[config.mk]
export PLATFORM = ihp-sg13g2
export DESIGN_NAME = stbus_frame_master
export DESIGN_NICKNAME = d
export VERILOG_FILES = /design/src/rtl/stbus_frame_master.sv
export SDC_FILE = /design/constraint.sdc
export NUM_CORES = 1
export LEC_CHECK = 0
export BUFFER_PORTS_ARGS = -buffer_cell sg13g2_buf_4
export CAP_MARGIN = 5
export CORE_MARGIN = 20
export CORE_UTILIZATION = 58
export CTS_CLUSTER_DIAMETER = 200
export DETAILED_ROUTE_END_ITERATION = 8
export PLACE_DENSITY_LB_ADDON = 0.1
export SLEW_MARGIN = 40
export SYNTH_ARGS = -nofsm -noshare
export SYNTH_HDL_FRONTEND = slang
export SYNTH_SLANG_ARGS = --single-unit
[constraint.sdc]
create_clock -name clk -period 1.55 [get_ports clk]
set_input_delay 0.155 -clock clk [delete_from_list [all_inputs] [get_ports clk]]
set_output_delay 0.155 -clock clk [all_outputs]
set_load 0.005 [all_outputs]
[src/rtl/stbus_frame_master.sv]
// ST-BUS style frame master: generates C4 and the active-low F0 frame pulse,
// serializes one TX word per frame onto DX and deserializes one RX word from DR.
module stbus_frame_master #(
    parameter int unsigned             FRAME_BITS = 32,
    parameter int unsigned             DIV        = 1,
    parameter logic [FRAME_BITS-1:0]   IDLE_WORD  = '1
) (
    input  logic                  clk,
    input  logic                  rst,
    input  logic                  en,
    input  logic [FRAME_BITS-1:0] tx_data,
    input  logic                  tx_valid,
    output logic                  tx_ready,
    output logic [FRAME_BITS-1:0] rx_data,
    output logic                  rx_valid,
    output logic                  tx_underrun,
    output logic                  busy,
    output logic                  c4_o,
    output logic                  f0_n_o,
    output logic                  dx_o,
    input  logic                  dr_i
);

    localparam int unsigned PHASES = 4 * FRAME_BITS;
    localparam int unsigned PW     = $clog2(PHASES);
    localparam int unsigned DW     = (DIV > 1) ? $clog2(DIV) : 1;

    localparam logic [PW-1:0] P_LAST   = PW'(PHASES - 1);
    localparam logic [PW-1:0] P_F0     = PW'(PHASES - 2);
    localparam logic [PW-1:0] P_PRE    = PW'(PHASES - 3);
    localparam logic [DW-1:0] DIV_LAST = DW'(DIV - 1);

    typedef enum logic [1:0] {StIdle, StSync, StRun} state_t;

    state_t                  state_q, state_d;
    logic [PW-1:0]           p_q;
    logic [DW-1:0]           div_q;
    logic                    cont_q;
    logic [FRAME_BITS-1:0]   hold_q;
    logic                    hold_valid_q;
    logic [FRAME_BITS-1:0]   shift_q;
    logic [FRAME_BITS-1:0]   rx_shift_q;
    logic [FRAME_BITS-1:0]   rx_data_q;
    logic                    rx_valid_q;
    logic                    underrun_q;

    logic tick;       // last clk of the current half-period
    logic first;      // first clk of the current half-period
    logic frame_end;  // last clk of p=4F-1
    logic load;       // edge that starts a new frame at p=0

    // Next-state decode and frame-start load strobe
    always_comb begin
        tick      = (div_q == DIV_LAST);
        first     = (div_q == '0);
        frame_end = tick && (p_q == P_LAST);
        state_d   = state_q;
        load      = 1'b0;
        unique case (state_q)
            StIdle: if (en) state_d = StSync;
            StSync: begin
                if (frame_end) begin
                    state_d = StRun;
                    load    = 1'b1;
                end
            end
            StRun: begin
                if (frame_end) begin
                    if (cont_q) load    = 1'b1;
                    else        state_d = StIdle;
                end
            end
            default: state_d = StIdle;
        endcase
    end

    // State, timebase, TX and RX datapath registers
    always_ff @(posedge clk) begin
        if (rst) begin
            state_q      <= StIdle;
            p_q          <= P_F0;
            div_q        <= '0;
            cont_q       <= 1'b0;
            hold_q       <= '0;
            hold_valid_q <= 1'b0;
            shift_q      <= '1;
            rx_shift_q   <= '0;
            rx_data_q    <= '0;
            rx_valid_q   <= 1'b0;
            underrun_q   <= 1'b0;
        end else begin
            state_q    <= state_d;
            rx_valid_q <= 1'b0;
            underrun_q <= 1'b0;

            // SYNC always starts two half-periods before p=0
            if (state_q == StIdle) begin
                div_q <= '0;
                p_q   <= P_F0;
            end else begin
                div_q <= tick ? '0 : div_q + DW'(1);
                if (tick) p_q <= (p_q == P_LAST) ? '0 : p_q + PW'(1);
            end

            // en is taken as p enters 4F-2 so F0 covers the whole 4F-2..4F-1 window
            if (state_q == StRun && tick && p_q == P_PRE) cont_q <= en;

            if (load) begin
                shift_q    <= hold_valid_q ? hold_q : IDLE_WORD;
                underrun_q <= !hold_valid_q;
            end else if (state_q == StRun && tick && p_q[1:0] == 2'b11) begin
                shift_q <= {shift_q[FRAME_BITS-2:0], 1'b1};
            end

            // A word offered on the load edge with holding empty lands in holding
            if (tx_valid && !hold_valid_q) begin
                hold_q       <= tx_data;
                hold_valid_q <= 1'b1;
            end else if (load) begin
                hold_valid_q <= 1'b0;
            end

            // Mid-bit sample on the first clk of p=4b+2
            if (state_q == StRun && first && p_q[1:0] == 2'b10) begin
                rx_shift_q <= {rx_shift_q[FRAME_BITS-2:0], dr_i};
            end

            if (state_q == StRun && frame_end) begin
                rx_data_q  <= rx_shift_q;
                rx_valid_q <= 1'b1;
            end
        end
    end

    // Line and host outputs decoded from registered state
    always_comb begin
        busy        = (state_q != StIdle);
        c4_o        = busy && p_q[0];
        f0_n_o      = !((state_q == StSync) ||
                        (state_q == StRun && cont_q && p_q >= P_F0));
        dx_o        = (state_q == StRun) ? shift_q[FRAME_BITS-1] : 1'b1;
        tx_ready    = !hold_valid_q;
        rx_data     = rx_data_q;
        rx_valid    = rx_valid_q;
        tx_underrun = underrun_q;
    end

endmodule

==> metrics.yaml, run 1 <==
placement:
  dp_slack_ps: 177
  placedCellCount: 916
  dp_hpwl_mm: 14.7
  portBuffers: 75
  finalWeightedCongestion: 0.514
detailed_routing:
  drt_iter0_markers: 240
  avgRoutedWirePerCell_um: 20.4
  wl_metal3_mm: 8.71
  wl_metal4_um: 483
  via_per_inst: 5.32
  wl_metal2_mm: 11.5
  vias: 5396
  drc: 0
  ant_nets: 0
  dr.pass1.iters: 4
  route.final.wire_length_mm: 20.7
die:
  ioPinCount: 76
  rows: 37
  start_util: 0.596
  die_h_um: 183
  die_x_um: 183
  taps: 0
  core_area_sq_um: 19900
  dieArea_sq_um: 33500
critical_path:
  critical_path.startpoint: "p_q[4]$_SDFFE_PP1N_"
  worstPathRequired_ps: 1780
  r2r-start: "p_q[4]$_SDFFE_PP1N_"
  arrival_ps: 1620
  critPathCaptureType: "flip-flop"
  crit_fanout: 8
  reg2reg_depth: 6
  cp-start-kind: "flip-flop"
  rrSetupSlack_ps: 160
  crit_type: "flip-flop to flip-flop"
  r2r_end: "rx_data[22]$_SDFFE_PP0P_"
sta:
  slew_violations: 0
  finalCritPeriodShare: 0.899
  setup_slack_ps: 157
  fin_setup_tns_ps: 0
  rsz0062_at_grt: "false"
  hold_viol_final: 0
  max_freq_mhz: 718
  min_period_ps: 1390
  drv_fanout: 1
  clock_skew_ps: 5.89
  setup-violations-final: 0
  holdWs_ps: 62.3
  tightestPinTransition_ps: 297
  relSlewSlack: 0.881
synthesis:
  synth-seq-area-share: 0.586
  ys_top_cells_by_area: "dfrbpq_1 (59%), nand2_1 (12%), a21oi_1 (10%)"
  synth_top_area_frac: 0.586
  ys_types: 31
  synth_top_cell_by_area: "dfrbpq_1"
  synth_seq_cells: 142
  yosysWarnings: 1
  syn_inst: 683
  syn_area_sq_um: 11900
  synth.avg_cell_area_sq_um: 17.4
clock_tree:
  cts-root-buf: "buf_8"
  cts_tree: "done"
  clk_latency_ps: 360
  cts_setup_buffers: 0
  cts_resized: 0
  hold_buffers: 35
  max-clock-path-buffers: 3
  ctsHtreeMaxLevel: 5
  numClockSinks: 142
  path_clk_slew_ps: 30
  cts_made_buffers: 49
power:
  p_switching_w: 0.00149
  power_density_nw_per_um2: 603
  peakVddDrop_v: 0.00932
  fin_total_pwr_w: 0.00962
  leakagePower_nw: 385
  p_seq_frac: 0.512
  pwr-share-clk: 0.455
  p_int_w: 0.00813
  switching_share: 0.155
  p_comb_frac: 0.032
global_route:
  grt_max_degree: 17
  antenna_found_initial: 0
  grt_pass1_wl_mm: 33.9
  grt_util_all_layers: 0.0851
  grt_overflow: 0
  grt_pass1_vias: 5645
finish:
  syn2layout_area_growth_pct: 34.3
  fill_cells: 753
  layout_common_cells: "nand2_1 (199), dfrbpq_1 (142), tiehi (142)"
  layout.nets: 1039
  diodes: 0
  layout_commonest_cell: "nand2_1"
  drive_gt1_frac: 0.171
  fin_cells: 1014
  multiInputGateArea_sq_um: 4080
  regArea_sq_um: 6960
status:
  outcome: "complete, but fails checks"
  violations: "max-fanout violations"
job:
  maxCapViolCount: 0
worst_hold_path:
  holdPathStages: 3
  worstHoldStart: "rst"
  hold_class: "primary input to flip-flop"
  hold_end: "shift_q[0]$_SDFFE_PP1P_"
-- synthesized netlist by cell type --
cell type	number
nor2_1	11
nor2b_1	6
dfrbpq_1	142
o21ai_1	68
buf_16	3
buf_4	3
nand3_1	4
nand3b_1	1
and4_2	1
inv_1	5
nand2_1	199
buf_1	27
mux2_1	1
nand2_2	1
buf_2	10
and2_1	6
nand2b_1	2
a21oi_1	132
tielo	1
nor2_2	29
a21oi_2	1
and3_1	2
nor3_1	1
tiehi	1
xnor2_1	3
nor4_1	1
a21o_1	2
buf_8	14
nand4_1	2
nor2b_2	2
and4_1	2
-- per-layer routing --
layer   GRT usage  part of all wire  vias to the layer above
Metal5          0                 0                        -
Metal4    0.00108             0.023                        0
Metal3      0.125              0.42                       89
Metal2      0.226              0.55                     2416
Metal1          -                 -                     2891
-- area by class of cell --
cell class,count,share of cell area
tie,143,0.0651
inverter,5,0.00171
sequential,142,0.436
timing repair buffer,184,0.142
multi-input combinational,477,0.256
clock buffer,49,0.0943
clock inverter,14,0.00478
-- stage by stage --
| step | instance area (sq um) | util |
|---|---|---|
| global placement | 13800 | 0.692 |
| floorplan | 12900 | - |
| CTS | 15900 | 0.800 |
| global route | 15900 | 0.800 |
| finish | 15900 | 0.800 |
| detailed placement | 13800 | 0.692 |
-- worst max-delay path by stage --
stage                                     endpoint  slack [ps]
after CTS                                   f0_n_o         150
after floorplan           shift_q[10]$_SDFFE_PP1P_         400
final                     rx_data[22]$_SDFFE_PP0P_         160
after detailed placement  rx_data[22]$_SDFFE_PP0P_         180
after global placement     shift_q[3]$_SDFFE_PP1P_         240
after global routing      rx_data[22]$_SDFFE_PP0P_          50
-- cells by family (layout without fill, tap and decap cells) --
group / after synthesis / count (layout) / synth area share
xor gates and xnor gates: 3 / 3 / 0.00367
AOI/OAI and AO/OA: 203 / 203 / 0.156
and+or+nand+nor: 270 / 270 / 0.182
buffers and inverters: 62 / 252 / 0.0694
other: 2 / 143 / 0.00122
DFF: 142 / 142 / 0.586
muxes: 1 / 1 / 0.00153
-- registers in the layout (all words and copies together) (netlist names) --
name,cells
tx_underrun,1
state_q,2
rx_valid,1
shift_q,32
hold_valid_q,1
cont_q,1
rx_shift_q,32
p_q,7
hold_q,32
rx_data,32
div_q,1
-- power groups by stage --
| stage | sequential (W) | clock, W | combinational (W) |
|---|---|---|---|
| 2_1_floorplan | 0.00496 | 0 | 0.000155 |
| 3_3_place_gp | 0.00497 | 0 | 0.000235 |
| 3_5_place_dp | 0.00497 | 0 | 0.000242 |
| 4_1_cts | 0.00493 | 0.00444 | 0.000299 |
| 5_1_grt | 0.00493 | 0.00460 | 0.000345 |
| 6_report | 0.00493 | 0.00438 | 0.000309 |
-- critical path: stages, from the launching register on --
cell and delay, ps:
dfrbpq_1 230, nand4_1 130, nor3_1 270, and2_1 230, buf_1 200, nand2_1 100
a21oi_1 100
(Power assumes the default switching activity.)
==> inputs of run 2 (changes only) <==
RECOVER_POWER = 100   (was not set)
==> run 2 against run 1 <==
The flow still finishes with violations (max-fanout violations); first-iteration DRC count grew 13%; routed wire length down 0.23%; critical path type unchanged; highest routed layer is now Metal5; combinational power fell by 1%; clock-buffer cell count did not move; clock skew is 0.58 ps lower; cell count did not move; largest cell class unchanged; clock power barely moved; critical path depth grew 1; cell area shrank 0.17%; critical endpoint is now shift_q[25]$_SDFFE_PP1P_; flip-flop and latch count is the same; global-route usage is the same.
==> metrics.yaml, run 2 (same netlist as run 1, synthesis figures left out) <==
status:
  outcome: "complete, but fails checks"  # unchanged
  violations: "max-fanout violations"  # unchanged
clock_tree:
  hold_buffers: 35  # unchanged
  ctsHtreeMaxLevel: 5  # unchanged
  cts_setup_buffers: 0  # unchanged
  cts_resized: 0  # unchanged
  path_clk_slew_ps: 30  # about the same
  numClockSinks: 142  # unchanged
  max-clock-path-buffers: 3  # unchanged
  cts_made_buffers: 49  # unchanged
  cts-root-buf: "buf_8"  # unchanged
  clk_latency_ps: 360  # about the same
  cts_tree: "done"  # unchanged
sta:
  finalCritPeriodShare: 0.920  # was 0.899
  rsz0062_at_grt: "false"  # unchanged
  max_freq_mhz: 701  # was 718 MHz
  clock_skew_ps: 5.31  # was 5.89 ps
  hold_viol_final: 0  # unchanged
  tightestPinTransition_ps: 294  # was 297 ps
  drv_fanout: 1  # unchanged
  min_period_ps: 1430  # was 1390 ps
  relSlewSlack: 0.883  # was 0.881
  slew_violations: 0  # unchanged
  setup-violations-final: 0  # unchanged
  fin_setup_tns_ps: 0  # unchanged
global_route:
  grt_util_all_layers: 0.0851  # unchanged
  grt_pass1_vias: 5645  # unchanged
  grt_max_degree: 17  # unchanged
  grt_pass1_wl_mm: 33.9  # unchanged
  grt_overflow: 0  # unchanged
  antenna_found_initial: 0  # unchanged
critical_path:
  crit_buf_inv: 2  # was 1
  crit_top_cell: "buf_1"
  r2r-start: "p_q[4]$_SDFFE_PP1N_"  # unchanged
  rrSetupSlack_ps: 120  # was 160 ps
  critPathCaptureType: "flip-flop"  # unchanged
  slowest_stage: "and4_1"  # was nor3_1
  path_delay_family: "simple AND/OR/NAND/NOR gates"  # unchanged
  cpPeakStageDelay_ps: 230  # was 270 ps
  path_depth: 7  # was 6
  crit_chain: "and4_1 -> nand3_1 -> a21o_1 -> buf_1 -> buf_1 -> a21oi_1 -> o21ai_1"  # was nand4_1 -> nor3_1 -> and2_1 -> buf_1 -> nand2_1 -> a21oi_1
  crit_type: "flip-flop to flip-flop"  # unchanged
  cp-start-kind: "flip-flop"  # unchanged
  crit_fanout: 8  # unchanged
  reg2reg_depth: 7  # was 6
  arrival_ps: 1660  # was 1620 ps
  r2r_end: "shift_q[25]$_SDFFE_PP1P_"  # was rx_data[22]$_SDFFE_PP0P_
  worstPathRequired_ps: 1790  # was 1780 ps
finish:
  layout.nets: 1039  # unchanged
  drive_gt1_frac: 0.126  # was 0.171
  diodes: 0  # unchanged
  fill_cells: 756  # was 753
  final_area_sq_um: 15900  # about the same
  syn2layout_area_growth_pct: 34.1  # was 34.3%
  layout_common_cells: "nand2_1 (199), dfrbpq_1 (142), tiehi (142)"  # unchanged
  fin_util: 0.798  # was 0.800
  layout_commonest_cell: "nand2_1"  # unchanged
worst_hold_path:
  hold_end: "shift_q[0]$_SDFFE_PP1P_"  # unchanged
  hold_class: "primary input to flip-flop"  # unchanged
  worstHoldStart: "rst"  # unchanged
  holdPathStages: 3  # unchanged
die:
  core_area_sq_um: 19900  # unchanged
  dieArea_sq_um: 33500  # unchanged
  start_util: 0.596  # unchanged
  die_x_um: 183  # unchanged
  taps: 0  # unchanged
  rows: 37  # unchanged
  ioPinCount: 76  # unchanged
  die_h_um: 183  # unchanged
detailed_routing:
  ant_nets: 0  # unchanged
  avgRoutedWirePerCell_um: 20.3  # was 20.4 um
  vias: 5390  # was 5396
  wl_metal2_mm: 11.6  # was 11.5 mm
  wl_metal3_mm: 8.63  # was 8.71 mm
  wl_metal4_um: 339  # was 483 um
  drt_iter0_markers: 272  # was 240
  drc: 0  # unchanged
  dr.pass1.iters: 4  # unchanged
  via_per_inst: 5.32  # about the same
  route.final.wire_length_mm: 20.6  # was 20.7 mm
job:
  maxCapViolCount: 0  # unchanged
placement:
  place_area_sq_um: 13800  # unchanged
  dp_hpwl_mm: 14.7  # unchanged
  finalWeightedCongestion: 0.514  # unchanged
  portBuffers: 75  # unchanged
power:
  power_density_nw_per_um2: 604  # was 603 nW/um^2
  peakVddDrop_v: 0.0121  # was 0.00932 V
  leakagePower_nw: 378  # was 385 nW
[run 2: worst max-delay path by stage]
stage,start,endpoint,slack [ps]
CTS,p_q[4]$_SDFFE_PP1N_,f0_n_o,150
floorplan,p_q[4]$_SDFFE_PP1N_,shift_q[10]$_SDFFE_PP1P_,400
finish,p_q[4]$_SDFFE_PP1N_,shift_q[25]$_SDFFE_PP1P_,120
detailed placement,p_q[4]$_SDFFE_PP1N_,rx_data[22]$_SDFFE_PP0P_,180
global placement,p_q[4]$_SDFFE_PP1N_,shift_q[3]$_SDFFE_PP1P_,240
global route,p_q[0]$_SDFFE_PP0N_,shift_q[25]$_SDFFE_PP1P_,30
[run 2: worst register-to-register path, delay by kind of cell, from the launching register on]
kind,cells,stage delay [ps]
AOI/OAI and AO/OA,3,380
buffers and inverters,2,310
and+or+nand+nor,2,390
DFF,1,220
[run 2: final cells by class]
| cell class | instances | area [sq um] | share of cell area |
|---|---|---|---|
| sequential | 142 | 6960 | 0.437 |
| multi-input combinational | 477 | 4070 | 0.256 |
| timing repair buffer | 184 | 2250 | 0.141 |
| clock buffer | 49 | 1500 | 0.0945 |
| tie | 143 | 1040 | 0.0652 |
| clock inverter | 14 | 76.2 | 0.00479 |
| inverter | 5 | 27.2 | 0.00171 |
[run 2: per-layer routing]
layer | track usage | part of all wire | up-vias
Metal5 | 0 | 0.00078 | -
Metal4 | 0.00108 | 0.016 | 2
Metal3 | 0.125 | 0.42 | 70
Metal2 | 0.226 | 0.56 | 2428
Metal1 | - | - | 2890
[run 2: stage by stage]
step	worst slack [ps]	total power [W]	hold slack (ps)	instances
after CTS	154	0.00967	57.1	1014
after detailed placement	177	0.00521	289	916
after global placement	244	0.00520	286	916
after global routing	30.6	0.00988	77.5	1014
final	124	0.00962	65.5	1014
after floorplan	403	0.00511	261	824
[run 2: report_power, final]
group          internal (W)  switching (W)  total, W
Sequential          0.00490      0.0000282   0.00493
Clock               0.00308        0.00130   0.00438
Combinational      0.000142       0.000163  0.000305
Total               0.00813        0.00149   0.00962
==> inputs of run 3 (changes only) <==
ABC_AREA = 1   (was not set)
CORE_UTILIZATION = 59   (was 58)
==> run 3 against run 2 <==
Largest cell class unchanged; die area rose by 4.4%; utilization rose by 0.75 points; clock skew rose by 1.9 ps; critical path depth did not move; global-route usage rose by 0.34 points; sequential power rose by 2%; setup slack got worse by 29 ps; register-to-register slack got worse by 30 ps; largest power group unchanged; the run still ends with max-fanout violations unresolved; critical endpoint is now rx_data[9]$_SDFFE_PP0P_.
==> metrics.yaml, run 3 <==
critical_path:
  crit_fanout: 8  # unchanged
  rrSetupSlack_ps: 90  # was 120 ps
  slowest_stage: "nor2_2"  # was and4_1
  crit_top_cell: "nor2_2"  # was buf_1
  worstPathRequired_ps: 1760  # was 1790 ps
  cpPeakStageDelay_ps: 250  # was 230 ps
  path_delay_family: "simple AND/OR/NAND/NOR gates"  # unchanged
  critPathCaptureType: "flip-flop"  # unchanged
  crit_type: "flip-flop to flip-flop"  # unchanged
  r2r_end: "rx_data[9]$_SDFFE_PP0P_"  # was shift_q[25]$_SDFFE_PP1P_
  arrival_ps: 1660  # about the same
  crit_chain: "nand3_1 -> nor2_2 -> nand2_2 -> nor2_2 -> buf_1 -> nor2_1 -> nor3_1"  # was and4_1 -> nand3_1 -> a21o_1 -> buf_1 -> buf_1 -> a21oi_1 -> o21ai_1
  r2r-start: "p_q[1]$_SDFFE_PP1N_"  # was p_q[4]$_SDFFE_PP1N_
  crit_buf_inv: 1  # was 2
  reg2reg_depth: 7  # unchanged
  cp-start-kind: "flip-flop"  # unchanged
synthesis:
  ys_top_cells_by_area: "dfrbpq_1 (54%), o21ai_1 (7.2%), inv_1 (6.1%)"  # was dfrbpq_1 (59%), nand2_1 (12%), a21oi_1 (10%)
  ys.flop_type: "dfrbpq_1"  # unchanged
  synth_top_area_frac: 0.545  # was 0.586
  synth_top_cell_by_area: "dfrbpq_1"  # unchanged
  synth_seq_cells: 142  # unchanged
  synth-seq-area-share: 0.545  # was 0.586
  yosysWarnings: 1  # unchanged
  synth.avg_cell_area_sq_um: 15.5  # was 17.4 sq um
  ys_types: 25  # was 31
  syn_area_sq_um: 12800  # was 11900 sq um
  synth_commonest_cells: "dfrbpq_1 (142), inv_1 (142), o21ai_1 (102), nand2_1 (81), a21oi_1 (71)"  # was nand2_1 (199), dfrbpq_1 (142), a21oi_1 (132), o21ai_1 (68), nor2_2 (29)
  syn_inst: 822  # was 683
detailed_routing:
  wl_metal3_mm: 8.77  # was 8.63 mm
  dr.pass1.iters: 4  # unchanged
  route.final.wire_length_mm: 22.5  # was 20.6 mm
  via_per_inst: 5.06  # was 5.32
  avgRoutedWirePerCell_um: 19.2  # was 20.3 um
  ant_nets: 0  # unchanged
  drt_iter0_markers: 329  # was 272
  wl_metal2_mm: 13.2  # was 11.6 mm
  vias: 5939  # was 5390
  wl_metal4_um: 509  # was 339 um
  drc: 0  # unchanged
clock_tree:
  cts_resized: 0  # unchanged
  cts-root-buf: "buf_8"  # unchanged
  max-clock-path-buffers: 3  # unchanged
  numClockSinks: 142  # unchanged
  path_clk_slew_ps: 30  # about the same
  cts_made_buffers: 49  # unchanged
  cts_tree: "done"  # unchanged
  ctsHtreeMaxLevel: 5  # unchanged
  clk_latency_ps: 360  # about the same
sta:
  max_freq_mhz: 687  # was 701 MHz
  clock_skew_ps: 7.22  # was 5.31 ps
  drv_fanout: 1  # unchanged
  rsz0062_at_grt: "false"  # unchanged
  fin_setup_tns_ps: 0  # unchanged
  hold_viol_final: 0  # unchanged
  min_period_ps: 1460  # was 1430 ps
  finalCritPeriodShare: 0.939  # was 0.920
  slew_violations: 0  # unchanged
  tightestPinTransition_ps: 280  # was 294 ps
  relSlewSlack: 0.888  # was 0.883
  setup-violations-final: 0  # unchanged
finish:
  drive_gt1_frac: 0.111  # was 0.126
  fin_util: 0.806  # was 0.798
  layout.nets: 1198  # was 1039
  fill_cells: 846  # was 756
  multiInputGateArea_sq_um: 4260  # was 4070 sq um
  regArea_sq_um: 6960  # unchanged
  layout_common_cells: "inv_1 (157), dfrbpq_1 (142), tiehi (142)"  # was nand2_1 (199), dfrbpq_1 (142), tiehi (142)
  syn2layout_area_growth_pct: 33.1  # was 34.1%
  layout_commonest_cell: "inv_1"  # was nand2_1
  diodes: 0  # unchanged
placement:
  dp_hpwl_mm: 15.8  # was 14.7 mm
  portBuffers: 75  # unchanged
  finalWeightedCongestion: 0.499  # was 0.514
worst_hold_path:
  hold_end: "rx_shift_q[31]$_SDFFE_PP0P_"  # was shift_q[0]$_SDFFE_PP1P_
  holdPathStages: 2  # was 3
  worstHoldStart: "rx_shift_q[31]$_SDFFE_PP0P_"  # was rst
  hold_class: "flip-flop to flip-flop"  # was primary input to flip-flop
global_route:
  grt_util_all_layers: 0.0885  # was 0.0851
  grt_overflow: 0  # unchanged
  antenna_found_initial: 0  # unchanged
  grt_pass1_wl_mm: 36.3  # was 33.9 mm
  grt_pass1_vias: 5948  # was 5645
  grt_max_degree: 17  # unchanged
die:
  ioPinCount: 76  # unchanged
  die_h_um: 187  # was 183 um
  core_area_sq_um: 21100  # was 19900 sq um
  die_x_um: 187  # was 183 um
  dieArea_sq_um: 35000  # was 33500 sq um
  rows: 38  # was 37
  taps: 0  # unchanged
  start_util: 0.605  # was 0.596
job:
  maxCapViolCount: 0  # unchanged
power:
  power_density_nw_per_um2: 580  # was 604 nW/um^2
  peakVddDrop_v: 0.0109  # was 0.0121 V
  leakagePower_nw: 383  # was 378 nW
status:
  violations: "max-fanout violations"  # unchanged
  outcome: "complete, but fails checks"  # unchanged
run 3: cell families (layout without fill, tap and decap cells):
group	Yosys count	in the layout	synth area share
and+or+nand+nor	303	303	0.217
buffers and inverters	201	411	0.113
AOI/OAI and AO/OA	173	173	0.123
DFF	142	142	0.545
other	2	143	0.00114
xor gates and xnor gates	1	1	0.00114
run 3: stage by stage:
step	std cells	total power [W]	worst slack, ps	hold WS, ps	instance area (sq um)
global placement	1071	0.00543	197	277	14900
global route	1173	0.0101	16.2	308	17000
detailed placement	1071	0.00544	137	286	14900
CTS	1170	0.00990	117	293	17100
floorplan	963	0.00530	430	254	13800
finish	1173	0.00986	94.9	292	17000
run 3: timing repair:
action / CTS / global route
endpoints found under the hold margin: 39 / 0
hold buffers: 36 / 0
setup endpoints to repair: 0 / 6
setup buffers: 0 / 3
run 3: final cells by class:
class | count | area share
clock buffer | 49 | 0.0885
tie | 143 | 0.0610
multi-input combinational | 477 | 0.251
inverter | 144 | 0.0468
sequential | 142 | 0.409
timing repair buffer | 204 | 0.139
clock inverter | 14 | 0.00448
run 3: worst max-delay path by stage:
stage,end,from,cells past startpoint
6_report,rx_data[9]$_SDFFE_PP0P_,p_q[1]$_SDFFE_PP1N_,7
3_3_place_gp,shift_q[30]$_SDFFE_PP1P_,p_q[1]$_SDFFE_PP1N_,9
2_1_floorplan,rx_data[10]$_SDFFE_PP0P_,p_q[1]$_SDFFE_PP1N_,8
5_1_grt,rx_data[9]$_SDFFE_PP0P_,p_q[1]$_SDFFE_PP1N_,7
3_5_place_dp,shift_q[30]$_SDFFE_PP1P_,p_q[1]$_SDFFE_PP1N_,9
4_1_cts,shift_q[30]$_SDFFE_PP1P_,p_q[1]$_SDFFE_PP1N_,9
run 3: per-layer routing:
metal,vias to the layer above,track usage,share of wire
Metal1,3263,-,-
Metal2,2582,0.243,0.59
Metal3,94,0.123,0.39
Metal4,0,0.00143,0.023
Metal5,-,0,0
run 3: where the power goes:
part           internal [W]  switching (W)  total [W]
clock network       0.00308        0.00131    0.00439
registers           0.00497      0.0000477    0.00502
logic              0.000206       0.000248   0.000454
run 3: worst reg2reg max path: cells and delay by family (launching register included):
| kind | cells | stage delay, ps |
|---|---|---|
| buf+inv | 1 | 230 |
| simple gates | 6 | 860 |
| flops | 1 | 210 |
